==> config.mk <==
export PLATFORM = ihp-sg13g2
export DESIGN_NAME = flags_stack_reg
export DESIGN_NICKNAME = d
export VERILOG_FILES = /design/src/rtl/flags_stack_reg.sv
export SDC_FILE = /design/constraint.sdc
export NUM_CORES = 1
export LEC_CHECK = 0
export BUFFER_PORTS_ARGS = -buffer_cell sg13g2_buf_2
export CAP_MARGIN = 40
export CORE_UTILIZATION = 38
export DETAILED_ROUTE_END_ITERATION = 7
export GPL_ROUTABILITY_DRIVEN = 1
export SYNTH_ARGS = -nofsm -noshare
export SYNTH_HDL_FRONTEND = slang
export SYNTH_SLANG_ARGS = --single-unit
==> constraint.sdc <==
create_clock -name clk -period 0.9 [get_ports clk]
set_input_delay 0.135 -clock clk [delete_from_list [all_inputs] [get_ports clk]]
set_output_delay 0.135 -clock clk [all_outputs]
set_load 0.1 [all_outputs]
==> src/rtl/flags_stack_reg.sv <==
// Condition-flag register with per-bit masked writes and a LIFO save/restore
// stack for nested interrupt/call entry, with sticky misuse error bits.
module flags_stack_reg #(
  parameter  int unsigned WIDTH = 3,
  parameter  int unsigned DEPTH = 4,
  localparam int unsigned CW    = $clog2(DEPTH + 1)
) (
  input  logic             clk,
  input  logic             rst,
  input  logic             en,
  input  logic [WIDTH-1:0] wr_mask,
  input  logic [WIDTH-1:0] d,
  input  logic             push,
  input  logic             pop,
  input  logic             err_clr,
  output logic [WIDTH-1:0] q,
  output logic [WIDTH-1:0] top,
  output logic [CW-1:0]    depth,
  output logic             full,
  output logic             empty,
  output logic             ovf_err,
  output logic             unf_err,
  output logic             prot_err
);

  localparam int unsigned IW = (DEPTH > 1) ? $clog2(DEPTH) : 1;

  logic [WIDTH-1:0] stack [DEPTH];
  logic [WIDTH-1:0] q_next;
  logic [CW-1:0]    depth_next;
  logic [IW-1:0]    wr_idx;
  logic [IW-1:0]    rd_idx;
  logic             do_push;
  logic             do_pop;
  logic             ovf_next;
  logic             unf_next;
  logic             prot_next;

  // Status decodes depend only on registered depth and stack contents.
  assign full   = (depth == CW'(DEPTH));
  assign empty  = (depth == '0);
  assign wr_idx = IW'(depth);
  assign rd_idx = IW'(depth - CW'(1));
  assign top    = empty ? '0 : stack[rd_idx];

  // Next-state: a legal pop overrides the masked write; conflicting requests are dropped.
  always_comb begin
    q_next     = q;
    depth_next = depth;
    do_push    = 1'b0;
    do_pop     = 1'b0;
    ovf_next   = ovf_err & ~err_clr;
    unf_next   = unf_err & ~err_clr;
    prot_next  = prot_err & ~err_clr;

    if (en) begin
      q_next = (q & ~wr_mask) | (d & wr_mask);
    end

    if (push && pop) begin
      prot_next = 1'b1;
    end else if (push) begin
      if (full) begin
        ovf_next = 1'b1;
      end else begin
        do_push    = 1'b1;
        depth_next = depth + CW'(1);
      end
    end else if (pop) begin
      if (empty) begin
        unf_next = 1'b1;
      end else begin
        do_pop     = 1'b1;
        depth_next = depth - CW'(1);
        q_next     = stack[rd_idx];
      end
    end
  end

  // State registers; the saved entry is the flag value before this cycle's write.
  always_ff @(posedge clk or posedge rst) begin
    if (rst) begin
      q        <= '0;
      depth    <= '0;
      ovf_err  <= 1'b0;
      unf_err  <= 1'b0;
      prot_err <= 1'b0;
      for (int unsigned i = 0; i < DEPTH; i++) begin
        stack[i] <= '0;
      end
    end else begin
      q        <= q_next;
      depth    <= depth_next;
      ovf_err  <= ovf_next;
      unf_err  <= unf_next;
      prot_err <= prot_next;
      if (do_push) begin
        stack[wr_idx] <= q;
      end
    end
  end

endmodule

# Yosys cells after proc, flatten, opt, wreduce, memory -nomap -nowiden
# Index checks and enable logic that the tools add are counted.
op_classes:
  n_mux: 27
  add_sub_neg: 2
  n_eq_ne: 3
  n_reduce_logical: 5
  n_bitwise: 11
  n_lt_le_gt_ge: 3
op_table:
  columns: ["cell", "count"]
  rows:
  - ["2-to-1 mux 3 bit", 13]
  - ["bitwise mux 12 bit", 1]
  - ["2-to-1 mux 1 bit", 11]
  - ["AND 3 bit", 2]
  - ["binary-select mux 3 bit (select 2 bit)", 1]
  - ["demux 3 bit (select 2 bit)", 1]
  - ["greater-or-equal comparator 3 bit (second input constant)", 2]
  - ["inverter 2 -> 3 bit", 2]
  - ["!= test 2 bit (second input constant)", 2]
  - ["AND reduction 4 bit", 1]
  - ["adder 3 x 1 -> 3 bit (second input constant)", 1]
  - ["AND 1 bit", 3]
  - ["equality test 3 bit (second input constant)", 1]
  - ["zero test 3 bit", 1]
  - ["< comparator 3 x 1 -> 1 bit (second input constant)", 1]
  - ["inverter 3 bit", 1]
  - ["bitwise OR 3 bit", 1]
  - ["subtractor 3 x 1 -> 3 bit (second input constant)", 1]
  - ["logical AND 1 bit", 2]
  - ["inverter 1 bit", 2]
  - ["nonzero test 2 bit", 1]
word_totals:
  regBits: 21
  word_cells: 60
  output_inout_bits: 14

# Longest topological paths before layout
# Gate-level depths: netlist of run 1.
logic_depth:
  depth_word: 9
  depth_mapped: 4
  mapped_depth_nobuf: 3

# Worst setup path before layout of run 1
# Ideal clock, no wire load.
synth_timing:
  path_kind: "register -> output"
  from: "reg depth[1]"
  to: "out top[0]"
  stages_incl_launch_ff: 4
  arrival_time_ps: 1818
  required_ps: 765
  n_path_buf: 1
  setup_slack_ps: -1053
  cell_sequence: "dfrbpq_1 buf_16 nor3_2 nor2b_1"
synth_between:
  elab_cells_between_ends: 7
  classes_between: "add/sub: 1; mux: 4; bitwise: 1; reduce/logical: 1"
synth_lines:
  columns: ["element", "line_no", "text"]
  rows:
  - ["start, declared", "18", "output logic [CW-1:0] depth,"]
  - ["start signal, assigned", "93", "depth <= depth_next;"]
  - ["zero test 3 bit", "41", "assign empty = (depth == '0);"]
  - ["named net empty", "20", "output logic empty,"]
  - ["2-to-1 mux 3 bit", "44", "assign top = empty ? '0 : stack[rd_idx];"]
  - ["end, declared", "17", "output logic [WIDTH-1:0] top,"]
# The timed path passes the listed nets, and every way through them passes these cells. The select of a mux whose other input is x is not followed.

# Worst setup path after layout of run 1
layout_timing:
  from: "reg depth[1]"
  to: "out top[0]"
layout_between:
  elab_chain_len: 6
  elab_cells_between_ends: 7
  classes_between: "add/sub: 1; mux: 4; bitwise: 1; reduce/logical: 1"
layout_rtl:
  columns: ["element", "line_no"]
  rows:
  - ["subtractor 3 x 1 -> 3 bit", null]
  - ["inverter 2 -> 3 bit (not written as such)", "44"]
  - ["binary-select mux 3 bit (select 2 bit)", "44"]
  - ["2-to-1 mux 3 bit (not written as such) (2 in series)", "44"]
  - ["2-to-1 mux 3 bit *", "44"]
# Mark *: on every way between the ends. The rest lies on a longest branch, timed or not. The select of a mux whose other input is x is not followed.

==> flow_metrics.py, run 1 <==
metrics = {
    "floorplanning": {
        "start_util": 0.400,
        "die_y_microns": 106,
        "rows": 18,
        "die-area_sq_um": 11300,
        "core_area_sq_um": 4830,
        "tap_cells": 0,
        "io_pins": 26,
        "die_w_microns": 106,
    },
    "place": {
        "gp_congestion": 0.507,
        "dp_hpwl_microns": 2780,
        "numPortBuffers": 25,
    },
    "setup_path": {
        "startpoint": "depth[1]$_DFFE_PP0P_",
        "rr_startpoint": "depth[1]$_DFFE_PP0P_",
        "worst_ep_required_time_ns": 0.76,
        "crit_type": "reg -> out",
        "arrival_ns": 0.93,
        "path_max_fanout": 7,
        "end_kind": "output port",
        "cp-start-kind": "flop",
    },
    "worst_hold_path": {
        "min_path_type": "in -> reg",
        "min_from": "err_clr",
    },
    "timing": {
        "finalHoldViolations": 0,
        "max_slew_margin": 0.914,
        "worst_slew_pin_slew_ns": 0.215,
        "setup_slack_ns": -0.167,
        "drv_slew": 0,
        "finalSetupViolCount": 17,
        "fin_crit_sh": 1.19,
        "fmax_mhz": 937,
        "rsz0062_at_grt": "true",
        "drv_fanout": 0,
        "skew_ns": 0.00478,
        "tns_ns": -1.24,
        "fin_crit_ns": 1.07,
    },
    "global_routing": {
        "grt_pass1_vias": 886,
        "grt_use_total": 0.0499,
        "grt_pass1_wl_microns": 5930,
        "grt_max_degree": 8,
        "grt_antenna_before_repair": 0,
        "overflow": 0,
    },
    "routing": {
        "finalWirelength_microns": 3650,
        "num_vias": 783,
        "dr.first_iter.drc_count": 22,
        "postRouteAntennaNets": 0,
        "post_drt_via_cell_ratio": 5.76,
        "wl_per_cell_microns": 26.9,
        "drc": 0,
        "firstDrtPassIters": 4,
    },
    "logic_synthesis": {
        "ys_types": 22,
        "netlist_area_sq_um": 1930,
        "synth_area_leaders": "dfrbpq_1, mux2_1, mux4_1",
        "yosysTopAreaCellShare": 0.532,
        "synth_cells": 81,
        "yosys.area.top_type": "dfrbpq_1",
        "yosysSeqAreaShare": 0.532,
        "synth_area_per_cell_sq_um": 23.9,
        "ys_ff_latch": 21,
        "yosysWarnings": 1,
        "syn-num-nets": 93,
    },
    "clock_tree": {
        "htreeDepth": 2,
        "cts.sinks": 21,
        "cts_tree": "done",
        "hold_buffers": 0,
        "clk_latency_ns": 0.19,
        "clock_path_buffers": 2,
        "cts-buffers-inserted": 5,
        "clk_pin_slew_ns": 0.04,
        "root_buffer": "buf_4",
    },
    "pwr": {
        "power_mw": 5.30,
        "ir_worst_vdd_mv": 43.3,
        "p_leak_nw": 161,
        "power.density_nw_per_um2": 2030,
    },
    "cells_and_area": {
        "drive_above_1_share": 0.397,
        "final_cell_mix": "buf_2, mux2_1, dfrbpq_1",
        "final_common_cell": "buf_2",
        "num-nets-final": 147,
        "area_delta_synth_final_pct": 35.0,
        "diodes": 0,
    },
    "flow_run": {
        "drv_cap": 0,
    },
    "outcome": {
        "violations": "setup timing",
        "status": "complete, but fails checks",
    },
}
==> path summary, 6_finish.rpt <==
kind                                         end  slack, ns  cells past startpoint
min reg2reg                   prot_err$_DFF_PP0_       0.30                      2
max in group asynchronous   stack[9]$_DFFE_PP0P_       0.38                      3
max reg2reg                stack[11]$_DFFE_PP0P_      -0.10                      5
max                                       top[0]      -0.17                      3
min in group asynchronous   stack[0]$_DFFE_PP0P_       0.25                      2
min                            unf_err$_DFF_PP0_       0.15                      3
==> worst max-delay path, cell delays in order (launching register included) <==
cell and delay, ns:
dfrbpq_2 0.24, mux4_1 0.23, nor2b_2 0.16, buf_16 0.12
==> cell usage after synthesis, drive strengths merged <==
library cell and count:
dfrbpq 21, mux2 19, nor2b 9, inv 4
nand2 4, mux4 3, nor2 3, a21o 2
a21oi 2, a221oi 2, buf 2, nand3b 2
o21ai 2, a22oi 1, and2 1, nand2b 1
nor3 1, xnor2 1, xor2 1
==> layout make-up <==
type	count	area [sq um]
fill	265	2220
sequential	21	1030
multi-input combinational	54	813
timing repair buffer	49	653
clock buffer	5	72.6
inverter	4	21.8
clock inverter	3	16.3
==> through the flow <==
step                      hold slack, ns  setup slack (ns)  cell area (sq um)  cells  utilization
after global placement             0.290          -0.00819               2430    120        0.503
after global routing               0.153            -0.233               2610    136        0.540
after CTS                          0.148            -0.171               2570    133        0.532
after floorplan                    0.258            -0.778               1960     81            -
after detailed placement           0.291           -0.0178               2430    120        0.503
final                              0.152            -0.167               2610    136        0.540
==> logic make-up (layout without fill, tap and decap cells) <==
kind of cell	Yosys count	count (layout)	synth area share
compound gates	9	9	0.0525
xor+xnor	2	2	0.0150
buf+inv	6	61	0.0582
flops	21	21	0.532
mux	22	22	0.237
simple gates	21	21	0.105
==> sequential cells by signal, indices dropped and copies added (netlist names) <==
register  count
stack        12
prot_err      1
unf_err       1
q             3
depth         3
ovf_err       1
==> where the power goes <==
| group | internal (mW) | switching, mW | total [mW] |
|---|---|---|---|
| logic | 1.36 | 1.49 | 2.86 |
| clock network | 0.215 | 0.209 | 0.423 |
| registers | 1.81 | 0.207 | 2.01 |
| total | 3.39 | 1.91 | 5.30 |
==> metal layers <==
layer   global-route usage  wire [microns]
Metal2               0.122            1930
Metal3              0.0818            1690
Metal4                   0              33
Metal5                   0               0
==> timing repair <==
item | in CTS | in global routing
setup endpoints to repair | 9 | 19
setup buffers | 5 | 4
gates resized for setup | 2 | 6
pin swaps | 1 | 3
Power figures use the tool's default switching activity.
==> run 2: changes to the inputs <==
REMOVE_ABC_BUFFERS = 1   (was not set)
==> run 2 against run 1 <==
  * The run still ends with setup timing unresolved
  * Flip-flop and latch count stayed put
  * Global-route usage grew 0.066 points
  * Die area stayed put
  * Register-to-register slack barely moved
  * Total power increased by 11%
  * Critical path type unchanged
  * Largest cell class unchanged
==> flow_metrics.py, run 2 (synthesis results as in run 1) <==
metrics = {
    "global_routing": {
        "grt_pass1_vias": 895,
        "grt_use_total": 0.0506,
        "overflow": 0,
        "grt_max_degree": 9,
        "grt_antenna_before_repair": 0,
        "grt_pass1_wl_microns": 5890,
    },
    "setup_path": {
        "path_delay_family": "buffers and inverters",
        "crit_chain": "buf_1 -> buf_2 -> nor2b_2 -> and2_2 -> buf_16",
        "arrival_ns": 0.91,
        "cp-start-kind": "flop",
        "critPathSlowestCell": "dfrbpq_2",
        "worst_ep_required_time_ns": 0.76,
        "path_buf_inv": 3,
        "crit_path_max_incr_delay_ns": 0.20,
        "crit_type": "reg -> out",
        "end_kind": "output port",
        "path_max_fanout": 6,
    },
    "flow_run": {
        "drv_cap": 0,
    },
    "routing": {
        "top_layer_used": "Metal4",
        "drc": 0,
        "postRouteAntennaNets": 0,
        "wirelength_metal2_microns": 1950,
        "wl_metal3_microns": 1790,
        "post_drt_via_cell_ratio": 5.64,
        "metal4_length_microns": 104,
        "finalWirelength_microns": 3850,
        "num_vias": 835,
        "dr.first_iter.drc_count": 32,
        "wl_per_cell_microns": 26.0,
        "firstDrtPassIters": 4,
    },
    "floorplanning": {
        "io_pins": 26,
        "die_y_microns": 106,
        "die_w_microns": 106,
        "die-area_sq_um": 11300,
        "core_area_sq_um": 4830,
        "rows": 18,
        "start_util": 0.400,
        "tap_cells": 0,
    },
    "clock_tree": {
        "clk_latency_ns": 0.19,
        "clk_pin_slew_ns": 0.04,
        "cts-buffers-inserted": 5,
        "cts.sinks": 21,
        "clock_path_buffers": 2,
        "htreeDepth": 2,
        "root_buffer": "buf_4",
        "cts_tree": "done",
    },
    "timing": {
        "drv_fanout": 0,
        "skew_ns": 0.00379,
        "worst_slew_pin_slew_ns": 0.267,
        "drv_slew": 0,
        "fmax_mhz": 961,
        "fin_crit_ns": 1.04,
        "rsz0062_at_grt": "true",
        "setup_slack_ns": -0.141,
        "fin_crit_sh": 1.16,
        "max_slew_margin": 0.893,
        "finalSetupViolCount": 23,
        "finalHoldViolations": 0,
    },
    "cells_and_area": {
        "reg_top3": "stack: 12 flops, depth: 3 flops, q: 3 flops",
        "final_common_cell": "buf_2",
        "largest_reg_flops": 12,
        "area_delta_synth_final_pct": 53.4,
        "diodes": 0,
        "regMostFlops": "stack",
        "num-nets-final": 159,
        "drive_above_1_share": 0.432,
        "final_cell_mix": "buf_2, mux2_1, dfrbpq_1",
    },
    "pwr": {
        "pwr-share-comb": 0.583,
        "ir_worst_vdd_mv": 24.8,
        "netSwitchingPower_mw": 2.03,
        "p_leak_nw": 150,
        "p_sw_frac": 0.346,
        "power.density_nw_per_um2": 1980,
        "seqPwrFrac": 0.343,
        "power_mw": 5.89,
        "p_int_mw": 3.85,
        "pwr-share-clk": 0.073,
    },
    "outcome": {
        "status": "complete, but fails checks",
        "violations": "setup timing",
    },
    "place": {
        "numPortBuffers": 25,
        "gp_congestion": 0.540,
        "dp_slack_ns": -0.0678,
        "dp_hpwl_microns": 2790,
    },
    "worst_hold_path": {
        "min_path_type": "in -> reg",
    },
}
==> run 2: layout make-up <==
| type | count | area [sq um] |
|---|---|---|
| Fill cell | 234 | 1870 |
| Sequential cell | 21 | 1030 |
| Timing Repair Buffer | 61 | 994 |
| Multi-Input combinational cell | 54 | 816 |
| Clock buffer | 5 | 72.6 |
| Inverter | 4 | 34.5 |
| Clock inverter | 3 | 16.3 |
==> run 2: repair_timing <==
action	CTS	global route
hold buffers	0	0
setup endpoints to repair	15	25
setup buffers	7	9
pin swaps	2	6
gates resized for setup	16	25
==> run 2: power by group through the flow <==
| stage | clock (mW) | sequential, mW | combinational, mW |
|---|---|---|---|
| final | 0.431 | 2.02 | 3.43 |
| after global routing | 0.490 | 2.06 | 3.58 |
| after CTS | 0.439 | 2.02 | 2.91 |
| after detailed placement | 0 | 2.03 | 2.71 |
| after global placement | 0 | 2.03 | 2.70 |
| after floorplan | 0 | 2.47 | 1.12 |
==> run 2: metal layers <==
metal   up-vias  global-route usage
Metal5        -                   0
Metal1      442                   -
Metal3       17              0.0811
Metal2      376               0.126
Metal4        0                   0
==> run 2: metrics by stage <==
stage | util | TNS (ns) | hold slack (ns) | cell area, sq um | cells
floorplan | - | -13.94 | 0.258 | 1840 | 79
global placement | 0.517 | -0.402 | 0.300 | 2500 | 125
detailed placement | 0.517 | -0.438 | 0.295 | 2500 | 125
CTS | 0.556 | -1.23 | 0.139 | 2690 | 140
global route | 0.614 | -2.84 | 0.135 | 2970 | 148
finish | 0.614 | -1.77 | 0.142 | 2970 | 148
==> run 2: path summary, 6_finish.rpt <==
path / from / to / slack, ns / cells after the start
worst max-delay path: depth[0]$_DFFE_PP0P_ / full / -0.14 / 5
worst min-delay path: err_clr / unf_err$_DFF_PP0_ / 0.14 / 3
worst min register to register: prot_err$_DFF_PP0_ / prot_err$_DFF_PP0_ / 0.31 / 2
min in group asynchronous: rst / depth[1]$_DFFE_PP0P_ / 0.37 / 2
worst max register to register: depth[1]$_DFFE_PP0P_ / stack[2]$_DFFE_PP0P_ / -0.09 / 8
max in group asynchronous: rst / q[2]$_DFF_PP0_ / 0.41 / 3
==> run 2: tightest hold or removal path, delay by kind of cell <==
family / cells / cell delay [ns]
and+or+nand+nor: 1 / 0.03
AOI/OAI and AO/OA: 1 / 0.07
buffers and inverters: 1 / 0.07
